**src/rtl/booth_seq_divider_if.sv**
```systemverilog
// Start/done operand and result bundle for booth_seq_divider.
// master drives requests, slave returns results and status.
interface booth_seq_divider_if #(
  parameter int N = 4
);
  logic         start;
  logic [N-1:0] dividend;
  logic [N-1:0] divisor;
  logic [N-1:0] quotient;
  logic [N-1:0] remainder;
  logic         busy;
  logic         done;
  logic         div_by_zero;
  logic         overflow;

  modport master (
    output start, dividend, divisor,
    input  quotient, remainder, busy, done, div_by_zero, overflow
  );

  modport slave (
    input  start, dividend, divisor,
    output quotient, remainder, busy, done, div_by_zero, overflow
  );
endinterface

```
**src/rtl/booth_seq_divider.sv**
```systemverilog
// Sequential signed divider, one quotient bit per clock; done pulses N+1 cycles after start (1 for /0).
// No queuing: start is sampled only in IDLE, requests while busy or done are dropped.
module booth_seq_divider #(
  parameter int N = 4
) (
  input  logic                 clk,
  input  logic                 rst,
  booth_seq_divider_if.slave   bus
);
  localparam int CW = $clog2(N);
  localparam logic [1:0] S_IDLE = 2'd0;
  localparam logic [1:0] S_CALC = 2'd1;
  localparam logic [1:0] S_DONE = 2'd2;
  localparam logic [CW-1:0] CNT_ONE  = CW'(1);
  localparam logic [CW-1:0] CNT_LAST = CW'(N - 1);
  localparam logic [N-1:0]  MIN_VAL  = {1'b1, {(N-1){1'b0}}};

  logic [1:0]    state_q, state_d;
  logic [N:0]    rem_q, rem_d;
  logic [N-1:0]  quo_q, quo_d;
  logic [N:0]    dvs_q, dvs_d;
  logic [CW-1:0] cnt_q, cnt_d;
  logic          neg_quo_q, neg_quo_d;
  logic          neg_rem_q, neg_rem_d;
  logic          ovf_pend_q, ovf_pend_d;
  logic [N-1:0]  quotient_q, quotient_d;
  logic [N-1:0]  remainder_q, remainder_d;
  logic          done_q, done_d;
  logic          dbz_q, dbz_d;
  logic          ovf_q, ovf_d;

  logic [N+1:0]  rem_sh;
  logic [N+1:0]  diff;
  logic [N:0]    rem_nx;
  logic [N-1:0]  quo_nx;
  logic [N-1:0]  q_fix;
  logic [N-1:0]  r_fix;

  // Unsigned magnitude in N bits; |-2^(N-1)| = 2^(N-1) still fits unsigned.
  function automatic logic [N-1:0] mag(input logic [N-1:0] v);
    return v[N-1] ? -v : v;
  endfunction

  always_comb begin
    state_d     = state_q;
    rem_d       = rem_q;
    quo_d       = quo_q;
    dvs_d       = dvs_q;
    cnt_d       = cnt_q;
    neg_quo_d   = neg_quo_q;
    neg_rem_d   = neg_rem_q;
    ovf_pend_d  = ovf_pend_q;
    quotient_d  = quotient_q;
    remainder_d = remainder_q;
    dbz_d       = dbz_q;
    ovf_d       = ovf_q;
    done_d      = 1'b0;

    // One restoring step: shift next dividend bit into the partial remainder.
    rem_sh = {rem_q, quo_q[N-1]};
    diff   = rem_sh - {1'b0, dvs_q};
    rem_nx = rem_sh[N:0];
    quo_nx = {quo_q[N-2:0], 1'b0};
    if (!diff[N+1]) begin
      rem_nx    = diff[N:0];
      quo_nx[0] = 1'b1;
    end
    q_fix = neg_quo_q ? -quo_nx : quo_nx;
    r_fix = neg_rem_q ? -rem_nx[N-1:0] : rem_nx[N-1:0];

    case (state_q)
      S_IDLE: begin
        if (bus.start) begin
          if (bus.divisor == '0) begin
            quotient_d  = '1;
            remainder_d = bus.dividend;
            dbz_d       = 1'b1;
            ovf_d       = 1'b0;
            done_d      = 1'b1;
            state_d     = S_DONE;
          end else begin
            quo_d      = mag(bus.dividend);
            dvs_d      = {1'b0, mag(bus.divisor)};
            rem_d      = '0;
            cnt_d      = '0;
            neg_quo_d  = bus.dividend[N-1] ^ bus.divisor[N-1];
            neg_rem_d  = bus.dividend[N-1];
            ovf_pend_d = (bus.dividend == MIN_VAL) && (bus.divisor == '1);
            state_d    = S_CALC;
          end
        end
      end
      S_CALC: begin
        rem_d = rem_nx;
        quo_d = quo_nx;
        cnt_d = cnt_q + CNT_ONE;
        if (cnt_q == CNT_LAST) begin
          quotient_d  = q_fix;
          remainder_d = r_fix;
          dbz_d       = 1'b0;
          ovf_d       = ovf_pend_q;
          done_d      = 1'b1;
          state_d     = S_DONE;
        end
      end
      S_DONE:  state_d = S_IDLE;
      default: state_d = S_IDLE;
    endcase
  end

  always_ff @(posedge clk) begin
    if (rst) begin
      state_q     <= S_IDLE;
      rem_q       <= '0;
      quo_q       <= '0;
      dvs_q       <= '0;
      cnt_q       <= '0;
      neg_quo_q   <= 1'b0;
      neg_rem_q   <= 1'b0;
      ovf_pend_q  <= 1'b0;
      quotient_q  <= '0;
      remainder_q <= '0;
      done_q      <= 1'b0;
      dbz_q       <= 1'b0;
      ovf_q       <= 1'b0;
    end else begin
      state_q     <= state_d;
      rem_q       <= rem_d;
      quo_q       <= quo_d;
      dvs_q       <= dvs_d;
      cnt_q       <= cnt_d;
      neg_quo_q   <= neg_quo_d;
      neg_rem_q   <= neg_rem_d;
      ovf_pend_q  <= ovf_pend_d;
      quotient_q  <= quotient_d;
      remainder_q <= remainder_d;
      done_q      <= done_d;
      dbz_q       <= dbz_d;
      ovf_q       <= ovf_d;
    end
  end

  assign bus.quotient    = quotient_q;
  assign bus.remainder   = remainder_q;
  assign bus.busy        = (state_q == S_CALC);
  assign bus.done        = done_q;
  assign bus.div_by_zero = dbz_q;
  assign bus.overflow    = ovf_q;
endmodule

```
**src/flat_wrapper.sv**
```systemverilog
// flat-port wrapper written by rule: the top's interface ports become plain ports
module booth_seq_divider_flat 
#(
  parameter int N = 4
)
  (clk, rst, bus_start, bus_dividend, bus_divisor, bus_quotient, bus_remainder, bus_busy, bus_done, bus_div_by_zero, bus_overflow);
  booth_seq_divider_if #(.N(N)) bus_i ();
  input  logic clk;
  input  logic rst;
  input wire logic [$bits(bus_i.start)-1:0] bus_start;
  input wire logic [$bits(bus_i.dividend)-1:0] bus_dividend;
  input wire logic [$bits(bus_i.divisor)-1:0] bus_divisor;
  output wire logic [$bits(bus_i.quotient)-1:0] bus_quotient;
  output wire logic [$bits(bus_i.remainder)-1:0] bus_remainder;
  output wire logic [$bits(bus_i.busy)-1:0] bus_busy;
  output wire logic [$bits(bus_i.done)-1:0] bus_done;
  output wire logic [$bits(bus_i.div_by_zero)-1:0] bus_div_by_zero;
  output wire logic [$bits(bus_i.overflow)-1:0] bus_overflow;
  assign bus_i.start = bus_start;
  assign bus_i.dividend = bus_dividend;
  assign bus_i.divisor = bus_divisor;
  assign bus_quotient = bus_i.quotient;
  assign bus_remainder = bus_i.remainder;
  assign bus_busy = bus_i.busy;
  assign bus_done = bus_i.done;
  assign bus_div_by_zero = bus_i.div_by_zero;
  assign bus_overflow = bus_i.overflow;
  booth_seq_divider #(.N(N)) u_core (.clk(clk), .rst(rst), .bus(bus_i));
endmodule
```
**config.mk**
```make
export PLATFORM = asap7
export DESIGN_NAME = booth_seq_divider_flat
export DESIGN_NICKNAME = d
export VERILOG_FILES = /design/src/rtl/booth_seq_divider_if.sv /design/src/rtl/booth_seq_divider.sv /design/src/flat_wrapper.sv
export SDC_FILE = /design/constraint.sdc
export NUM_CORES = 1
export LEC_CHECK = 0
export BUFFER_PORTS_ARGS = -buffer_cell BUFx3_ASAP7_75t_R
export CAP_MARGIN = 10
export CORE_MARGIN = 1.5
export CORE_UTILIZATION = 63
export CORNER = TC
export DETAILED_ROUTE_END_ITERATION = 8
export MAX_ROUTING_LAYER = M5
export PLACE_DENSITY = 0.95
export SYNTH_ARGS = -nofsm -noshare
export SYNTH_HDL_FRONTEND = slang
export SYNTH_SLANG_ARGS = --single-unit
```
**constraint.sdc**
```tcl
# times in ps, capacitances in fF
create_clock -name clk -period 1197 [get_ports clk]
set_clock_uncertainty 15 [all_clocks]
set_input_delay 239.4 -clock clk [delete_from_list [all_inputs] [get_ports clk]]
set_output_delay 239.4 -clock clk [all_outputs]
set_load 2 [all_outputs]
```
* After elaboration in Yosys (flattened, before gate mapping)
Cells that the tools add are included.
** Word-level totals
- Input port bits :: 11
- Output and inout port bits :: 12
- Register bits after elaboration :: 31
** Operators by class
- Bitwise logic cells :: 2
- Add/sub/neg operators :: 6
- Reduce and logical (&&, ||, !) cells :: 8
- Eq/ne operators :: 8
- Muxes and demuxes :: 39
** Operator list (number)
- $mux 4 :: 12
- $pmux 4 s2 :: 3
- $neg 4->4 :: 4
- $mux 5 :: 3
- $mux 1 :: 10
- $mux 2 :: 5
- $pmux 5 s2 :: 1
- $eq 4x4->1 const B :: 2
- $pmux 2 s2 :: 2
- $pmux 1 s2 :: 3
- $reduce_and 3->1 :: 2
- $sub 6x4->6 :: 1
- $logic_not 4->1 :: 1
- $ne 2x1->1 const B :: 2
- $ne 2x2->1 const B :: 2
- $reduce_and 4->1 :: 1
- $add 2x1->2 const B :: 1
- $eq 2x1->1 const B :: 1
- $eq 2x2->1 const B :: 1
- $logic_not 2->1 :: 1
- $reduce_and 2->1 :: 1
- $reduce_bool 2->1 :: 1
- $logic_and 1x1->1 :: 1
- $not 1->1 :: 1
- $xor 1x1->1 :: 1

* Longest topological paths before layout
- Word-level depth :: 6
- Mapped depth :: 11
- Mapped depth without buffers :: 11

* Worst setup path before layout
Ideal clock, no wire load.
- Path kind :: input -> register
- Start :: input bus_divisor[1]
- End :: register u_core.remainder_q[1], in the netlist u_core.bus.remainder[1]
- Buffers on the path :: 1
- Slack :: 729.9 ps
- Stages on the path :: 7
- Required time :: 1175.2 ps
- Arrival time :: 445.3 ps
- Library setup time :: 6.8 ps
- Cell sequence :: OR3x1 > OR2x2 > BUFx2 > OAI21x1 > NAND2x1 > OR3x1 > OA211x2
** Between the ends
- Word-level cells in the longest chain between the ends :: 3
** Ends and longest elaborated chain
- start, declared :: line flat_wrapper.sv:12 : input wire logic [$bits(bus_i.divisor)-1:0] bus_divisor;
- $logic_not 4->1 :: line booth_seq_divider.sv:74 : if (bus.divisor == '0) begin
- $ne 2x1->1 (no line)
- $reduce_and 4->1 (no line)
- end signal, assigned :: line booth_seq_divider.sv:136 : remainder_q <= remainder_d;
- end, declared :: line booth_seq_divider.sv:27 : logic [N-1:0] remainder_q, remainder_d;
No other way between the ends.
A chain may end at the register's enable or synchronous reset.

* Final worst setup path
- Start :: register u_core.state_q[1]
- End :: output bus_busy
** Between the ends
- Word-level cells in the longest chain between the ends :: 1
** Ends and longest elaborated chain
- start, declared :: line booth_seq_divider.sv:18 : logic [1:0] state_q, state_d;
- start signal, assigned :: line booth_seq_divider.sv:127 : state_q <= state_d;
- $eq 2x1->1 :: line booth_seq_divider.sv:145 : assign bus.busy = (state_q == S_CALC);
- end, declared :: line flat_wrapper.sv:15 : output wire logic [$bits(bus_i.busy)-1:0] bus_busy;
No other way between the ends.

==> flow_summary.ini <==
[run_status]
outcome = finished clean

[setup_path]
worstReg2RegStart = u_core.dvs_q[0]
crit_required_ps = 943
worstRegToRegCells = 10
critPathKind = reg -> out
r2r_end = u_core.bus.remainder[1]
crit_fanout = 15
reg2reg_slack_ps = 758
cp-start-kind = flop
critPathArrivalTime_ps = 335
cp-end-kind = primary output

[placement]
placed_cell_area_um2 = 30.1
port-buffer-count = 22
dpl.hpwl_um = 379
place_ws_ps = 671
gp_congestion = 0.560

[routing]
wl_m4_um = 40
drcViolationCount = 0
dr_wl_m3_um = 245
drtIter0Drc = 36
wl_m2_um = 187
postRouteAntennaNets = 0
drt_first_pass_iters = 3
top_layer = M5
wirelength_um = 485
vias = 1894
viasPerCell = 6.60
wl_per_cell_um = 1.69

[floorplan]
start_util_pct = 64.5
ios = 23
num_rows = 24
dieArea_um2 = 92.4
die_x_um = 9.61
die_h_um = 9.61
coreArea_um2 = 42.7

[yosys]
synthTopCellsByArea = DFFHQNx1, NAND2x1, AO21x1
ys_top_cells_by_count = INVx1, DFFHQNx1, NAND2x1
synth_most_common_cell = INVx1
syn-num-nets = 232
synth_area_um2 = 27.5
synth_cell_types = 33
avgSynthCellArea_um2 = 0.125
synth_top_cell_by_area = DFFHQNx1
synthFlopType = DFFHQNx1
async_flop_share_pct = 0
yosysWarnings = 1
synthCells = 220
synth_top_area_share_pct = 32.8
ys_ff_latch = 31
yosysSeqAreaShare_pct = 32.8

[cts]
numCtsBuffers = 5
postCtsHoldBufs = 0
cts-resized-gates = 0
insertion_delay_ps = 51
clk_pin_slew_ps = 29
root_buffer = BUFx2
cts.sinks = 31
cts_tree = done
htreeDepth = 2
clk_path_buf_depth = 2
postCtsSetupBuffers = 0

[global_routing]
grt_pass1_wl_um = 787
grt-ovfl-total = 0
grt_pass1_vias = 1784
grt_max_degree = 18
grt_usage_pct = 8.88

[final_layout]
num-nets-final = 251
num_antenna_cells = 0
synthToLayoutAreaGrowth_pct = 11.6
design_area_um2 = 30.7
drive_gt1_share_pct = 33.5

[hold_path]
hold_depth = 2
hold-path-endpoint = u_core.rem_q[4]
hp-class = reg -> reg
hp-start = u_core.rem_q[3]

[power]
internal_power_uw = 53.6
power_switching_uw = 24.6
clockPowerShare_pct = 24.6
ir_worst_vdd_mv = 0.636
swShare_pct = 31.5
power_frac_comb_pct = 30.8
seqPwrFrac_pct = 44.6
power_density_nw_per_um2 = 2550
leakage_nw = 26.0

[timing]
timing.slew.headroom_pct = 63.3
setup_ws_ps = 607
fin_tns_setup_ps = 0
setup_viol = 0
worst_pin_slew_ps = 118
finalCritPeriodShare_pct = 49.2
report.final.slew_viol_count = 0
period_minus_slack_ps = 590
hold_viol = 0
rsz0062_at_grt = false
max_freq_mhz = 1700

[flow_run]
cap_violations = 0
-- area by class of cell --
| type | instances | area [um2] |
|---|---|---|
| Fill cell | 232 | 11.9 |
| Tap cell | 48 | 1.40 |
| Timing Repair Buffer | 22 | 1.92 |
| Clock buffer | 7 | 0.685 |
| Inverter | 35 | 1.55 |
| Sequential cell | 31 | 9.04 |
| Multi-Input combinational cell | 144 | 16.2 |
-- metrics by stage --
step / power, mW / utilization (%) / hold WS [ps] / cells
floorplan: 0.0577 / - / 47.2 / 220
global placement: 0.0598 / 70.4 / 48.9 / 280
detailed placement: 0.0602 / 70.4 / 50.3 / 280
CTS: 0.0782 / 72.0 / 48.6 / 287
global route: 0.0804 / 72.0 / 51.2 / 287
finish: 0.0783 / 72.0 / 47.8 / 287
-- sequential cells by signal, summed over array words and instances, names as in the netlist --
signal	flops
u_core.neg_rem_q	1
u_core.bus.done	1
u_core.quo_q	4
u_core.ovf_pend_q	1
u_core.neg_quo_q	1
u_core.bus.quotient	4
u_core.bus.div_by_zero	1
u_core.dvs_q	4
u_core.cnt_q	2
u_core.rem_q	5
u_core.bus.remainder	4
u_core.bus.overflow	1
u_core.state_q	2
-- critical path: stages, from the launching register on --
cell and delay (ps):
DFFHQNx1 89, NAND2x1 78, INVx1 74, BUFx3 41
-- kinds of logic (layout without fill, tap and decap cells) --
| group | count (synthesis) | after routing | share of synthesized area (%) |
|---|---|---|---|
| compound gates | 69 | 69 | 29.9 |
| flops | 31 | 31 | 32.8 |
| fa+ha+maj | 2 | 2 | 1.22 |
| xor+xnor | 12 | 12 | 7.04 |
| buf+inv | 45 | 64 | 8.52 |
| simple gates | 61 | 61 | 20.5 |
-- routing by layer --
metal,up-vias,GRT usage [%]
M7,-,-
M6,0,-
M5,0,1.84
M4,14,2.22
M3,85,14.2
M2,1012,14.6
M1,783,-
-- worst max-delay path by stage --
stage	startpoint	endpoint	slack [ps]	depth (start not counted)
after global placement	u_core.state_q[1]	bus_busy	676	3
after detailed placement	u_core.state_q[1]	bus_busy	671	3
after floorplan	bus_divisor[1]	u_core.bus.remainder[1]	730	7
after global routing	u_core.state_q[1]	bus_busy	593	3
after CTS	u_core.state_q[1]	bus_busy	610	3
final	u_core.state_q[1]	bus_busy	607	3
-- power groups by stage --
| stage | combinational (mW) | sequential (mW) | clock, mW |
|---|---|---|---|
| 3_3_place_gp | 0.0236 | 0.0362 | 0 |
| 5_1_grt | 0.0251 | 0.0351 | 0.0203 |
| 3_5_place_dp | 0.0239 | 0.0362 | 0 |
| 6_report | 0.0241 | 0.0350 | 0.0193 |
| 4_1_cts | 0.0240 | 0.0349 | 0.0193 |
| 2_1_floorplan | 0.0222 | 0.0355 | 0 |
-- cell usage in the layout (no fill, tap or decap), drive strengths merged, types with 5 or more instances in the layout --
master  instances
DFFHQN         31
XOR2            5
NAND2          20
AO21           19
AND3            6
OR3            11
OA21            9
BUF            29
AO221           5
INV            35
OA211          12
AND2           12
XNOR2           7
No activity file was read; power rests on OpenSTA's default activity.
